## src/rtl/alu_issue_ctrl_if.sv

```systemverilog
// Port bundle between the issue stage, alu_issue_ctrl and the combinational ALU.
// slave is the controller's view; master is the environment (issue, ALU, consumer).
interface alu_issue_ctrl_if #(
   parameter int unsigned CTR_W = 12
) ();
   logic             req_valid;
   logic             req_ready;
   logic [3:0]       req_op;
   logic [7:0]       req_a;
   logic [7:0]       req_b;
   logic [CTR_W-1:0] req_ctr;
   logic             clr_carry;

   logic [3:0]       ALUOp;
   logic [7:0]       inA;
   logic [7:0]       inB;
   logic             shiftcarry_in;
   logic [CTR_W-1:0] reg_file_ctr;
   logic [7:0]       rslt;
   logic             shiftcarry_out;
   logic             branchFlag;
   logic [CTR_W-1:0] alu_ctr;

   logic             rsp_valid;
   logic             rsp_ready;
   logic [7:0]       rsp_rslt;
   logic             rsp_branch;
   logic             rsp_carry;
   logic [CTR_W-1:0] rsp_ctr;
   logic             tag_err;

   modport slave (
      input  req_valid, req_op, req_a, req_b, req_ctr, clr_carry,
      input  rslt, shiftcarry_out, branchFlag, alu_ctr, rsp_ready,
      output req_ready, ALUOp, inA, inB, shiftcarry_in, reg_file_ctr,
      output rsp_valid, rsp_rslt, rsp_branch, rsp_carry, rsp_ctr, tag_err
   );

   modport master (
      output req_valid, req_op, req_a, req_b, req_ctr, clr_carry,
      output rslt, shiftcarry_out, branchFlag, alu_ctr, rsp_ready,
      input  req_ready, ALUOp, inA, inB, shiftcarry_in, reg_file_ctr,
      input  rsp_valid, rsp_rslt, rsp_branch, rsp_carry, rsp_ctr, tag_err
   );
endinterface

```

## src/rtl/alu_issue_ctrl.sv

```systemverilog
// Issue controller for the combinational ALU: latches one request onto the ALU
// ports, waits SETTLE edges, captures the results and holds them as a response.
module alu_issue_ctrl #(
   parameter int unsigned SETTLE = 1,
   parameter int unsigned CTR_W  = 12
) (
   input  logic              clk,
   input  logic              rst_n,
   alu_issue_ctrl_if.slave   bus
);

   localparam logic [1:0] ST_IDLE  = 2'd0;
   localparam logic [1:0] ST_DRIVE = 2'd1;
   localparam logic [1:0] ST_RESP  = 2'd2;
   localparam logic [3:0] CNT_INIT = 4'(SETTLE - 1);

   function automatic logic tag_mismatch(input logic [CTR_W-1:0] sent,
                                         input logic [CTR_W-1:0] back);
      return (sent != back);
   endfunction

   logic [1:0]       state_r;
   logic [1:0]       state_nxt_s;
   logic [3:0]       cnt_r;
   logic             accept_s;
   logic             capture_s;
   logic             req_ready_r;
   logic             rsp_valid_r;

   logic [3:0]       alu_op_r;
   logic [7:0]       in_a_r;
   logic [7:0]       in_b_r;
   logic [CTR_W-1:0] ctr_r;
   logic             carry_r;

   logic [7:0]       rsp_rslt_r;
   logic             rsp_branch_r;
   logic             rsp_carry_r;
   logic [CTR_W-1:0] rsp_ctr_r;
   logic             tag_err_r;

   // Next-state decode plus the accept and capture strobes.
   always_comb begin
      state_nxt_s = state_r;
      accept_s    = 1'b0;
      capture_s   = 1'b0;
      case (state_r)
         ST_IDLE: begin
            if (bus.req_valid) begin
               accept_s    = 1'b1;
               state_nxt_s = ST_DRIVE;
            end else begin
               state_nxt_s = ST_IDLE;
            end
         end
         ST_DRIVE: begin
            if (cnt_r == 4'd0) begin
               capture_s   = 1'b1;
               state_nxt_s = ST_RESP;
            end else begin
               state_nxt_s = ST_DRIVE;
            end
         end
         ST_RESP: begin
            if (bus.rsp_ready) begin
               state_nxt_s = ST_IDLE;
            end else begin
               state_nxt_s = ST_RESP;
            end
         end
         default: begin
            state_nxt_s = ST_IDLE;
         end
      endcase
   end

   // State register; handshake flags are derived from the next state so they are flops.
   always_ff @(posedge clk or negedge rst_n) begin
      if (!rst_n) begin
         state_r     <= ST_IDLE;
         req_ready_r <= 1'b1;
         rsp_valid_r <= 1'b0;
      end else begin
         state_r     <= state_nxt_s;
         req_ready_r <= (state_nxt_s == ST_IDLE);
         rsp_valid_r <= (state_nxt_s == ST_RESP);
      end
   end

   // Settle counter: loaded on accept, counts down while the ALU inputs are held.
   always_ff @(posedge clk or negedge rst_n) begin
      if (!rst_n) begin
         cnt_r <= 4'd0;
      end else if (accept_s) begin
         cnt_r <= CNT_INIT;
      end else if ((state_r == ST_DRIVE) && (cnt_r != 4'd0)) begin
         cnt_r <= cnt_r - 4'd1;
      end else begin
         cnt_r <= cnt_r;
      end
   end

   // ALU operand registers change only on an accept edge.
   always_ff @(posedge clk or negedge rst_n) begin
      if (!rst_n) begin
         alu_op_r <= 4'd0;
         in_a_r   <= 8'd0;
         in_b_r   <= 8'd0;
         ctr_r    <= '0;
      end else if (accept_s) begin
         alu_op_r <= bus.req_op;
         in_a_r   <= bus.req_a;
         in_b_r   <= bus.req_b;
         ctr_r    <= bus.req_ctr;
      end else begin
         alu_op_r <= alu_op_r;
         in_a_r   <= in_a_r;
         in_b_r   <= in_b_r;
         ctr_r    <= ctr_r;
      end
   end

   // Response capture at the end of the settle window.
   always_ff @(posedge clk or negedge rst_n) begin
      if (!rst_n) begin
         rsp_rslt_r   <= 8'd0;
         rsp_branch_r <= 1'b0;
         rsp_carry_r  <= 1'b0;
         rsp_ctr_r    <= '0;
      end else if (capture_s) begin
         rsp_rslt_r   <= bus.rslt;
         rsp_branch_r <= bus.branchFlag;
         rsp_carry_r  <= bus.shiftcarry_out;
         rsp_ctr_r    <= bus.alu_ctr;
      end else begin
         rsp_rslt_r   <= rsp_rslt_r;
         rsp_branch_r <= rsp_branch_r;
         rsp_carry_r  <= rsp_carry_r;
         rsp_ctr_r    <= rsp_ctr_r;
      end
   end

   // Architectural carry flag; a clear on the capture edge beats the new carry.
   always_ff @(posedge clk or negedge rst_n) begin
      if (!rst_n) begin
         carry_r <= 1'b0;
      end else if (bus.clr_carry) begin
         carry_r <= 1'b0;
      end else if (capture_s) begin
         carry_r <= bus.shiftcarry_out;
      end else begin
         carry_r <= carry_r;
      end
   end

   // Sticky tag error: the tag returned by the ALU must match the one sent.
   always_ff @(posedge clk or negedge rst_n) begin
      if (!rst_n) begin
         tag_err_r <= 1'b0;
      end else if (capture_s && tag_mismatch(ctr_r, bus.alu_ctr)) begin
         tag_err_r <= 1'b1;
      end else begin
         tag_err_r <= tag_err_r;
      end
   end

   assign bus.req_ready     = req_ready_r;
   assign bus.rsp_valid     = rsp_valid_r;
   assign bus.ALUOp         = alu_op_r;
   assign bus.inA           = in_a_r;
   assign bus.inB           = in_b_r;
   assign bus.reg_file_ctr  = ctr_r;
   assign bus.shiftcarry_in = carry_r;
   assign bus.rsp_rslt      = rsp_rslt_r;
   assign bus.rsp_branch    = rsp_branch_r;
   assign bus.rsp_carry     = rsp_carry_r;
   assign bus.rsp_ctr       = rsp_ctr_r;
   assign bus.tag_err       = tag_err_r;

endmodule

```

## src/flat_wrapper.sv

```systemverilog
// flat-port wrapper written by rule: the top's interface ports become plain ports
module alu_issue_ctrl_flat 
#(
   parameter int unsigned SETTLE = 1,
   parameter int unsigned CTR_W  = 12
)
  (clk, rst_n, bus_req_valid, bus_req_op, bus_req_a, bus_req_b, bus_req_ctr, bus_clr_carry, bus_rslt, bus_shiftcarry_out, bus_branchFlag, bus_alu_ctr, bus_rsp_ready, bus_req_ready, bus_ALUOp, bus_inA, bus_inB, bus_shiftcarry_in, bus_reg_file_ctr, bus_rsp_valid, bus_rsp_rslt, bus_rsp_branch, bus_rsp_carry, bus_rsp_ctr, bus_tag_err);
  alu_issue_ctrl_if #(.CTR_W(CTR_W)) bus_i ();
  input  logic clk;
  input  logic rst_n;
  input wire logic [$bits(bus_i.req_valid)-1:0] bus_req_valid;
  input wire logic [$bits(bus_i.req_op)-1:0] bus_req_op;
  input wire logic [$bits(bus_i.req_a)-1:0] bus_req_a;
  input wire logic [$bits(bus_i.req_b)-1:0] bus_req_b;
  input wire logic [$bits(bus_i.req_ctr)-1:0] bus_req_ctr;
  input wire logic [$bits(bus_i.clr_carry)-1:0] bus_clr_carry;
  input wire logic [$bits(bus_i.rslt)-1:0] bus_rslt;
  input wire logic [$bits(bus_i.shiftcarry_out)-1:0] bus_shiftcarry_out;
  input wire logic [$bits(bus_i.branchFlag)-1:0] bus_branchFlag;
  input wire logic [$bits(bus_i.alu_ctr)-1:0] bus_alu_ctr;
  input wire logic [$bits(bus_i.rsp_ready)-1:0] bus_rsp_ready;
  output wire logic [$bits(bus_i.req_ready)-1:0] bus_req_ready;
  output wire logic [$bits(bus_i.ALUOp)-1:0] bus_ALUOp;
  output wire logic [$bits(bus_i.inA)-1:0] bus_inA;
  output wire logic [$bits(bus_i.inB)-1:0] bus_inB;
  output wire logic [$bits(bus_i.shiftcarry_in)-1:0] bus_shiftcarry_in;
  output wire logic [$bits(bus_i.reg_file_ctr)-1:0] bus_reg_file_ctr;
  output wire logic [$bits(bus_i.rsp_valid)-1:0] bus_rsp_valid;
  output wire logic [$bits(bus_i.rsp_rslt)-1:0] bus_rsp_rslt;
  output wire logic [$bits(bus_i.rsp_branch)-1:0] bus_rsp_branch;
  output wire logic [$bits(bus_i.rsp_carry)-1:0] bus_rsp_carry;
  output wire logic [$bits(bus_i.rsp_ctr)-1:0] bus_rsp_ctr;
  output wire logic [$bits(bus_i.tag_err)-1:0] bus_tag_err;
  assign bus_i.req_valid = bus_req_valid;
  assign bus_i.req_op = bus_req_op;
  assign bus_i.req_a = bus_req_a;
  assign bus_i.req_b = bus_req_b;
  assign bus_i.req_ctr = bus_req_ctr;
  assign bus_i.clr_carry = bus_clr_carry;
  assign bus_i.rslt = bus_rslt;
  assign bus_i.shiftcarry_out = bus_shiftcarry_out;
  assign bus_i.branchFlag = bus_branchFlag;
  assign bus_i.alu_ctr = bus_alu_ctr;
  assign bus_i.rsp_ready = bus_rsp_ready;
  assign bus_req_ready = bus_i.req_ready;
  assign bus_ALUOp = bus_i.ALUOp;
  assign bus_inA = bus_i.inA;
  assign bus_inB = bus_i.inB;
  assign bus_shiftcarry_in = bus_i.shiftcarry_in;
  assign bus_reg_file_ctr = bus_i.reg_file_ctr;
  assign bus_rsp_valid = bus_i.rsp_valid;
  assign bus_rsp_rslt = bus_i.rsp_rslt;
  assign bus_rsp_branch = bus_i.rsp_branch;
  assign bus_rsp_carry = bus_i.rsp_carry;
  assign bus_rsp_ctr = bus_i.rsp_ctr;
  assign bus_tag_err = bus_i.tag_err;
  alu_issue_ctrl #(.SETTLE(SETTLE), .CTR_W(CTR_W)) u_core (.clk(clk), .rst_n(rst_n), .bus(bus_i));
endmodule
```

## config.mk

```make
export PLATFORM = asap7
export DESIGN_NAME = alu_issue_ctrl_flat
export DESIGN_NICKNAME = d
export VERILOG_FILES = /design/src/rtl/alu_issue_ctrl_if.sv /design/src/rtl/alu_issue_ctrl.sv /design/src/flat_wrapper.sv
export SDC_FILE = /design/constraint.sdc
export NUM_CORES = 1
export LEC_CHECK = 0
export BUFFER_PORTS_ARGS = -buffer_cell BUFx2_ASAP7_75t_R
export CAP_MARGIN = 20
export CORE_MARGIN = 0.5
export CORE_UTILIZATION = 31
export CORNER = TC
export CTS_BUF_LIST = BUFx4_ASAP7_75t_R
export CTS_CLUSTER_SIZE = 12
export DETAILED_ROUTE_END_ITERATION = 6
export PLACE_DENSITY = 0.53
export SLEW_MARGIN = 10
export SYNTH_ARGS = -nofsm -noshare
export SYNTH_HDL_FRONTEND = slang
export SYNTH_SLANG_ARGS = --single-unit
```

## constraint.sdc

```tcl
# times in ps, capacitances in fF
create_clock -name clk -period 280 [get_ports clk]
set_clock_uncertainty 5 [all_clocks]
set_input_delay 84 -clock clk [delete_from_list [all_inputs] [get_ports clk]]
set_output_delay 84 -clock clk [all_outputs]
set_load 5 [all_outputs]
```

Word level (Yosys, flattened, before mapping)
Cells that the tools add are included.
- bits in registers: 64
- word-level logic and storage cells: 39
- reduce and logical (&&, ||, !) cells: 8
- add/sub/neg operators: 1
- equality and inequality tests: 4
- multiplexer cells: 12
- operators by type and width (cell ; count):
    12-bit inequality test ; 1
    4-bit two-way mux ; 2
    1-bit two-way mux ; 7
    2-bit one-hot mux with 3 select lines ; 1
    2-bit equality test (second input constant) ; 2
    2-bit logical NOT ; 2
    4-bit logical NOT ; 1
    2-bit two-way mux ; 2
    2-bit nonzero test ; 2
    4-bit nonzero test ; 1
    4-bit by 1-bit subtractor with 4-bit output (second input constant) ; 1
    2-bit by 1-bit equality test with 1-bit output (second input constant) ; 1
    1-bit logical AND ; 2

Depth between registers and ports, before layout
Gate-level depths: netlist of run 1.
- depth after elaboration: 5
- mapped depth: 6
- depth with buffers taken out: 3

Worst setup path after synthesis of run 1
No wires, ideal clock.
- path kind: reg-to-reg
- from: register u_core.cnt_r[0]
- to: register u_core.tag_err_r (netlist: u_core.bus.tag_err)
- data required time: 256.0 ps
- setup slack: 58.0 ps
- buffers on the path: 1
- cell stages (with the launch flop): 5
- clock period less this slack: 222.0 ps
- arrival: 198.0 ps
- path through: DFFASRHQNx1 -> AND4x2 -> BUFx6f -> AO31x2 -> OA31x2
- cells in the longest elaborated chain, start to end: 4
- ends and longest elaborated chain (item ; RTL line ; RTL):
    start: declaration ; alu_issue_ctrl.sv:24 ; logic [3:0] cnt_r;
    start signal: assignment ; alu_issue_ctrl.sv:97 ; cnt_r <= cnt_r - 4'd1;
    start signal: assignment ; alu_issue_ctrl.sv:99 ; cnt_r <= cnt_r;
    4-bit logical NOT ; alu_issue_ctrl.sv:57 ; if (cnt_r == 4'd0) begin
    1-bit two-way mux ; alu_issue_ctrl.sv:57 ;
    1-bit two-way mux ; alu_issue_ctrl.sv:47 ; case (state_r)
    1-bit logical AND ; alu_issue_ctrl.sv:160 ; end else if (capture_s && tag_mismatch(ctr_r, bus.alu_ctr)) begin
    end signal: assignment ; alu_issue_ctrl.sv:163 ; tag_err_r <= tag_err_r;
    end: declaration ; alu_issue_ctrl.sv:40 ; logic tag_err_r;
No other way between the ends.
A chain may end at the register's enable or synchronous reset.

Worst setup path after layout of run 1
- from: register u_core.state_r[0]
- to: register u_core.cnt_r[2]
- cells in the longest elaborated chain, start to end: 3
- elaborated cells on any way between the ends: 6
- classes of those cells: eq/ne: 1; mux: 2; reduce/logical: 3
- ends and longest elaborated chain (item ; RTL line ; RTL):
    start: declaration ; alu_issue_ctrl.sv:22 ; logic [1:0] state_r;
    start signal: assignment ; alu_issue_ctrl.sv:84 ; state_r <= state_nxt_s;
    2-bit logical NOT or 2-bit by 1-bit equality test with 1-bit output (tied branches) ; alu_issue_ctrl.sv:47, alu_issue_ctrl.sv:96 ;
    1-bit two-way mux or 1-bit logical AND (tied branches) ; alu_issue_ctrl.sv:47, alu_issue_ctrl.sv:96 ;
    4-bit two-way mux or 2-bit nonzero test (tied branches) ; n/a ;
Parallel ways exist; a longest one is shown, timed or not.

==> run metrics, run 1 <==
placed cell area=57.6 sq um; fmax=3.72 GHz; clock tree from TritonCTS=done; pwr dens=23400 nW/um^2; Initial Utilization=31.4%; Final Critical Period=268 ps; CTS Buf Count=9; endpoints failing setup=0; Core Box Area=142 sq um; hold_buf cts=0; RSZ-0062 raised after global routing=false; CTS Buffer Depth=2; final setup TNS=0 ps; total global-route track usage=7.48%; register area share after synthesis=53.7%; Final nets=541; Max IR drop VDD=4.27 mV; Place WS=19.2 ps; First-pass DRT Iterations=3; crit-path max FO=29; Setup Crit Path Kind=flop to flop; fill count=750; Cells after Synth=298; area leader, netlist=DFFASRHQNx1; Reg2Reg Setup Slack=12 ps; final instance area=59.1 sq um; M4 GRT Util=5.11%; Synth Register Bits=63; DRT antenna net count=0; Worst setup SP type=flop; WP data arrival=308 ps; M3 Use GR=14.1%; Rel. slew slack=64.0%; Vias/cell=5.66; initial drt markers=72; share of layout cells above drive strength 1=46.4%; number of global-route vias before repair=3227; largest net degree at the start of global routing=33; critical path's slowest cell=DFFASRHQNx1; gpl congestion=0.554; DIE WIDTH=13.0 um; maxcap violations=0; Worst Max-Slew Pin Slew=115 ps; largest cells by area after synthesis=DFFASRHQNx1 (54%), AO21x1 (6.7%), AND2x2 (6.3%); setup slack after layout=11.5 ps; Area growth syn-to-layout=32.9%; Worst Hold Depth=2; hold path start=bus_clr_carry; busiest grt layer=M2; Clock Root Buffer=BUFx4; # DRC=0; dpl hpwl=738 um; multi-input logic area=16.0 sq um; wire length per cell=1.69 um; P_leak=39.8 nW; Reg2Reg Capture Point=u_core.cnt_r[2]$_DFFE_PN0P_; n_diodes=0; die area=168 sq um; hold crit path type=input port to flop; max-slew violation count=0; H-tree depth=3; Avg Cell Area, Syn=0.149 sq um; first-pass GRT wire length=1540 um; most common cell after layout, fill and taps aside=BUFx2; Clock Latency Late Sink=62 ps; row cnt=44; final WL=969 um; Worst Setup End Kind=flop; CTS sink cnt=63; clk slew on worst S/H paths=21 ps; worst path cell trace=INVx2 > AND5x1 > OA21x2; most frequent cells in the layout=BUFx2 (115), INVx1 (63), DFFASRHQNx1 (63), TIEHIx1 (63), AO21x1 (34); Final period util=95.9%; Distinct cells, synth=28; total number of vias=3255; combined flip-flop and latch cell area=23.9 sq um; Die H=13.0 um; Worst EP required=320 ps; final hold viol count=0; M2 Use GR=15.6%; Hold EP=u_core.bus.shiftcarry_in$_DFFE_PN0P_; R2R cell count=3; Port Buffer Count=116; CP top delay family=flip-flops; total grt overflow=0; # IOs=117; reg-to-reg startpoint=u_core.state_r[0]$_DFF_PN0_; status=finished, final reports clean; WP buf/inv=1; CP max stage delay=92 ps; Syn. warnings=1; share of the synthesized area in the top cell type=53.7%; Cell Area, Synth=44.5 sq um
-- area by class of cell --
cell class,count,share of cell area (%)
clock inverter,7,0.715
timing repair buffer,128,16.4
inverter,65,4.88
sequential,63,40.4
tie,63,4.66
tap,88,4.34
multi-input combinational,152,27.1
clock buffer,9,1.55
-- cells in the mapped netlist --
cell and number:
BUFx3 4, AND4x1 16, AO21x1 34, AO21x2 18, OR3x1 1, NAND3x1 1
OA31x2 3, BUFx6f 5, AO31x2 2, OR4x2 1, AND5x1 2, TIEHIx1 1
DFFASRHQNx1 63, BUFx2 8, AOI21x1 2, OR2x2 1, OAI21x1 2, AND4x2 7
OA21x2 4, INVx1 63, OR5x1 2, INVx2 1, AND2x2 32, AND3x1 4
OR4x1 4, XNOR2x2 12, NAND2x1 4, INVx3 1
-- power breakdown --
part / total, W / internal [W] / leakage (nW) / switching, W
logic: 0.000754 / 0.000309 / 27.7 / 0.000446
registers: 0.000469 / 0.000419 / 10.7 / 0.0000507
clock network: 0.000161 / 0.0000642 / 1.46 / 0.0000966
-- worst register-to-register path: cells and delay by family, from the launching register on --
kind | cells | stage delay (ps)
AND/OR/NAND/NOR | 1 | 58
AO/OA/AOI/OAI | 1 | 23
buffers and inverters | 1 | 72
flip-flops | 1 | 92
-- flip-flops by register name, summed over array words and instances, names as in the netlist, 4 cells and up --
signal / count
u_core.cnt_r: 4
u_core.bus.rsp_rslt: 8
u_core.bus.reg_file_ctr: 12
u_core.bus.rsp_ctr: 12
u_core.bus.inB: 8
u_core.bus.ALUOp: 4
u_core.bus.inA: 8
-- logic make-up (layout without fill, tap and decap cells) --
family / count (synthesis) / count (layout) / share of synthesized area [%]
buffers and inverters: 82 / 209 / 10.2
AND/OR/NAND/NOR: 75 / 75 / 16.4
AO/OA/AOI/OAI: 65 / 65 / 15.3
flip-flops: 63 / 63 / 53.7
XOR/XNOR: 12 / 12 / 4.33
other: 1 / 63 / 0.0983
-- metal layers --
layer / routed length [um] / vias up / share of wire (%)
M2: 371 / 1752 / 38
M7: 0 / - / 0
M5: 26 / 0 / 2.7
M1: - / 1263 / -
M6: 0 / 0 / 0
M4: 116 / 50 / 12
M3: 454 / 190 / 47
-- timing repair --
item                       CTS  global route
setup endpoints to repair    1             1
pin swaps                    0             0
setup buffers                1             1
gates resized for setup      0             1
-- how the worst max path moves through the flow --
stage                                            from                        endpoint  cells after the start
4_1_cts                u_core.bus.rsp_valid$_DFF_PN0_                   bus_rsp_valid                      2
5_1_grt        u_core.bus.reg_file_ctr[2]$_DFFE_PN0P_             bus_reg_file_ctr[2]                      2
3_3_place_gp              u_core.state_r[0]$_DFF_PN0_     u_core.cnt_r[1]$_DFFE_PN0P_                      3
3_5_place_dp              u_core.state_r[0]$_DFF_PN0_     u_core.cnt_r[1]$_DFFE_PN0P_                      3
6_report                  u_core.state_r[0]$_DFF_PN0_     u_core.cnt_r[2]$_DFFE_PN0P_                      3
2_1_floorplan             u_core.cnt_r[0]$_DFFE_PN0P_  u_core.bus.tag_err$_DFFE_PN0P_                      4
-- per-stage QoR --
stage               power [W]  util [%]  hold slack, ps  cells
global placement      0.00123      40.6            53.8    557
floorplan             0.00105         -            51.1    360
global route          0.00144      41.7            17.5    575
CTS                   0.00139      41.6            20.7    574
finish                0.00138      41.7            22.2    575
detailed placement    0.00123      40.6            53.6    557
Power figures use the tool's default switching activity.
==> run 2, diff against run 1 <==
--- a/config.mk
+++ b/config.mk
@@ -7,6 +7,7 @@
 export LEC_CHECK = 0
 export BUFFER_PORTS_ARGS = -buffer_cell BUFx2_ASAP7_75t_R
 export CAP_MARGIN = 20
+export CORE_ASPECT_RATIO = 2
 export CORE_MARGIN = 0.5
 export CORE_UTILIZATION = 31
 export CORNER = TC
@@ -14,6 +15,7 @@
 export CTS_CLUSTER_SIZE = 12
 export DETAILED_ROUTE_END_ITERATION = 6
 export PLACE_DENSITY = 0.53
+export RECOVER_POWER = 100
 export SLEW_MARGIN = 10
 export SYNTH_ARGS = -nofsm -noshare
 export SYNTH_HDL_FRONTEND = slang
==> run 2 against run 1 <==
Register-to-register slack got worse by 3 ps. Sequential cell count unchanged. Largest power group unchanged. Non-clock buffer count decreased by 3.
==> run metrics, run 2 (synthesis results as in run 1) <==
DIE WIDTH=9.47 um; Initial Utilization=31.5%; share of layout cells above drive strength 1=46.1%; status=finished, final reports clean; clk slew on worst S/H paths=21 ps; Clock Root Buffer=BUFx4; largest net degree at the start of global routing=64; Worst Setup End Kind=output pin; fmax=3.68 GHz; P_leak=39.1 nW; n_diodes=0; pwr dens=23300 nW/um^2; Worst EP required=191 ps; gpl congestion=0.545; wire length per cell=1.63 um; row cnt=62; RSZ-0062 raised after global routing=false; clock tree from TritonCTS=done; First-pass DRT Iterations=3; hold_buf cts=0; Place WS=32.6 ps; Core Box Area=141 sq um; most common cell after layout, fill and taps aside=BUFx2; Max IR drop VDD=5.21 mV; Vias/cell=5.48; # DRC=0; Final period util=97.1%; max-slew violation count=0; total grt overflow=0; number of global-route vias before repair=3247; Port Buffer Count=116; first-pass GRT wire length=1530 um; die area=170 sq um; CTS Buffer Depth=2; final setup TNS=0 ps; crit-path max FO=7; Worst setup SP type=flop; maxcap violations=0; total number of vias=3332; final hold viol count=0; CTS sink cnt=63; hold crit path type=input port to flop; total global-route track usage=7.31%; Pwr Total=0.00139 W; Final Core Density=42.5%; dpl hpwl=736 um; # IOs=117; Die H=17.9 um; H-tree depth=3; Final nets=538; Setup Crit Path Kind=flop to output pin; initial drt markers=32; setup slack after layout=8.15 ps; DRT antenna net count=0; final WL=991 um; Rel. slew slack=9.96%; Area growth syn-to-layout=34.6%; Reg2Reg Setup Slack=9 ps; Final Critical Period=272 ps; endpoints failing setup=0; most frequent cells in the layout=BUFx2 (122), INVx1 (63), DFFASRHQNx1 (63), TIEHIx1 (63), AO21x1 (34); Clock Latency Late Sink=63 ps; CTS Buf Count=9; WP data arrival=183 ps; Worst Max-Slew Pin Slew=288 ps
-- run 2: stage by stage --
stage	instance area, sq um	hold WS, ps	cells
floorplan	47.2	51.1	360
global placement	58.5	53.6	591
detailed placement	58.5	54.8	591
CTS	60.1	20.8	608
global route	59.9	18.7	608
finish	59.9	21.7	608
-- run 2: critical path, stage by stage, from the launching register on --
cell and delay [ps]:
DFFASRHQNx1 71, INVx3 21, BUFx3 28
-- run 2: worst paths after layout --
path                                                             end  cells after the start                              start
worst max-delay path                                   bus_rsp_valid                      2     u_core.bus.rsp_valid$_DFF_PN0_
worst min-delay path            u_core.bus.shiftcarry_in$_DFFE_PN0P_                      2                      bus_clr_carry
worst max register to register           u_core.cnt_r[1]$_DFFE_PN0P_                      4     u_core.bus.rsp_valid$_DFF_PN0_
worst min register to register     u_core.bus.rsp_ctr[0]$_DFFE_PN0P_                      1  u_core.bus.rsp_ctr[0]$_DFFE_PN0P_
max in group asynchronous             u_core.bus.req_ready$_DFF_PN1_                      2                              rst_n
min in group asynchronous         u_core.bus.rsp_rslt[0]$_DFFE_PN0P_                      2                              rst_n
-- run 2: cell type report --
cell class | instances | area (sq um)
clock buffer | 10 | 1.02
clock inverter | 6 | 0.437
fill | 789 | 81.1
inverter | 65 | 2.89
multi-input combinational | 152 | 16.0
sequential | 63 | 23.9
tap | 124 | 3.62
tie | 63 | 2.76
timing repair buffer | 125 | 9.27
-- run 2: routing by layer --
metal | vias to the layer above | global-route usage [%] | wire, um
M1 | 1257 | - | -
M2 | 1817 | 14.0 | 335
M3 | 181 | 16.3 | 545
M4 | 77 | 1.79 | 56
M5 | 0 | 3.36 | 53
M6 | 0 | 0 | 0
M7 | - | 0 | 0
-- run 2: where the power goes --
part / leakage [nW] / internal (W) / switching [W]
Combinational: 26.7 / 0.000304 / 0.000450
Clock: 1.65 / 0.0000715 / 0.000100
Sequential: 10.7 / 0.000419 / 0.0000486
Total: 39.1 / 0.000794 / 0.000599
-- run 2: timing repair --
item / CTS / global route
cloned: 0 / 0
resized for setup: 0 / 1
setup buffers: 1 / 0
setup endpoints to repair: 1 / 1
pin swaps: 0 / 0
==> run 3, diff against run 2 <==
--- a/config.mk
+++ b/config.mk
@@ -14,7 +14,7 @@
 export CTS_BUF_LIST = BUFx4_ASAP7_75t_R
 export CTS_CLUSTER_SIZE = 12
 export DETAILED_ROUTE_END_ITERATION = 6
-export PLACE_DENSITY = 0.53
+export PLACE_DENSITY_LB_ADDON = 0.15
 export RECOVER_POWER = 100
 export SLEW_MARGIN = 10
 export SYNTH_ARGS = -nofsm -noshare
==> run 3 against run 2 <==
Critical path type unchanged. Combinational power up 1%. Clock power barely moved. Power grew 0.55%. Sequential share of layout area down 0.26 points. Register-to-register slack gained 17 ps. Non-clock buffer count rose by 5. Routed wire length up 0.71%. Die area stayed put. First-iteration DRC count is 16% lower. Setup slack better by 4.2 ps. Count of clock-buffer cells in the layout rose by 1. Sequential power about the same.
==> run metrics, run 3 (synthesis results as in run 1) <==
Area growth syn-to-layout=35.5%; maxcap violations=0; Vias/cell=5.38; max-slew violation count=0; CTS Buf Count=9; hold crit path type=input port to asynchronous set/reset pin; wire length per cell=1.63 um; M3 Use GR=15.7%; Port Buffer Count=116; gpl congestion=0.534; Rel. slew slack=62.1%; Final nets=543; n_diodes=0; Die H=17.9 um; Setup Crit Path Kind=flop to output pin; row cnt=62; Worst Setup End Kind=output pin; CTS Buffer Depth=2; Reg2Reg Setup Slack=26 ps; clock tree from TritonCTS=done; Clock Latency Late Sink=61 ps; final setup TNS=0 ps; first-pass GRT wire length=1570 um; # IOs=117; endpoints failing setup=0; final WL=998 um; Worst Max-Slew Pin Slew=121 ps; Core Box Area=141 sq um; final hold viol count=0; pwr dens=23200 nW/um^2; DRT antenna net count=0; largest net degree at the start of global routing=28; CTS sink cnt=63; most common cell after layout, fill and taps aside=BUFx2; fmax=3.74 GHz; total grt overflow=0; Max IR drop VDD=3.87 mV; Place WS=27.9 ps; DIE WIDTH=9.47 um; P_leak=39.7 nW; M4 GRT Util=2.79%; hold_buf cts=0; status=finished, final reports clean; busiest grt layer=M3; Clock Root Buffer=BUFx4; Final period util=95.6%; R2R cell count=3; setup slack after layout=12.4 ps; M2 Use GR=15.1%; Worst setup SP type=flop; RSZ-0062 raised after global routing=false; # DRC=0; most frequent cells in the layout=BUFx2 (120), INVx1 (64), DFFASRHQNx1 (63), TIEHIx1 (63), AO21x1 (34); die area=170 sq um; Worst EP required=191 ps; number of global-route vias before repair=3322; Final Core Density=42.7%; clk slew on worst S/H paths=22 ps; dpl hpwl=762 um; share of layout cells above drive strength 1=46.3%; total global-route track usage=7.52%; Reg2Reg Capture Point=u_core.bus.tag_err$_DFFE_PN0P_; Final Critical Period=268 ps; total number of vias=3291; initial drt markers=27; WP data arrival=179 ps; H-tree depth=3; reg-to-reg startpoint=u_core.cnt_r[0]$_DFFE_PN0P_; Initial Utilization=31.5%; crit-path max FO=2; First-pass DRT Iterations=2
## run 3: stage by stage
stage,hold WS [ps],cell area [sq um],instances,total power [W]
2_1_floorplan,51.1,47.2,360,0.00105
3_3_place_gp,53.5,58.8,594,0.00124
3_5_place_dp,54.6,58.8,594,0.00124
4_1_cts,19.3,60.3,610,0.00141
5_1_grt,16.3,60.3,612,0.00145
6_report,18.8,60.3,612,0.00140
## run 3: how the worst max path moves through the flow
stage / end / from
6_report: bus_reg_file_ctr[6] / u_core.bus.reg_file_ctr[6]$_DFFE_PN0P_
5_1_grt: bus_reg_file_ctr[7] / u_core.bus.reg_file_ctr[7]$_DFFE_PN0P_
4_1_cts: bus_rsp_valid / u_core.bus.rsp_valid$_DFF_PN0_
3_5_place_dp: u_core.bus.inB[3]$_DFFE_PN0P_ / bus_req_valid
3_3_place_gp: u_core.bus.rsp_rslt[2]$_DFFE_PN0P_ / u_core.cnt_r[0]$_DFFE_PN0P_
2_1_floorplan: u_core.bus.tag_err$_DFFE_PN0P_ / u_core.cnt_r[0]$_DFFE_PN0P_
## run 3: final cells by class
cell class | instances | area, sq um
Clock buffer | 11 | 1.12
Inverter | 65 | 2.87
Tap cell | 124 | 3.62
Sequential cell | 63 | 23.9
Multi-Input combinational cell | 152 | 16.0
Clock inverter | 4 | 0.277
Fill cell | 804 | 80.7
Tie cell | 63 | 2.76
Timing Repair Buffer | 130 | 9.74
## run 3: critical path, cell delays in order, from the launching register on
cell and delay (ps):
DFFASRHQNx1 65, INVx1 20, BUFx2 31
## run 3: report_power, final
| group | switching (W) | internal, W | total, W |
|---|---|---|---|
| clock network | 0.0000941 | 0.0000750 | 0.000169 |
| logic | 0.000452 | 0.000313 | 0.000765 |
| registers | 0.0000482 | 0.000418 | 0.000467 |
## run 3: per-layer routing
metal  vias up  wire (um)  share of wire [%]
M1        1266          -                  -
M2        1762        348                 35
M3         197        513                 51
M4          66         83                8.3
M5           0         52                5.2
M6           0          0                  0
M7           -          0                  0
## run 3: timing repair
item	CTS	global route
setup buffers	1	2
gates resized for setup	1	0
setup endpoints to repair	1	1
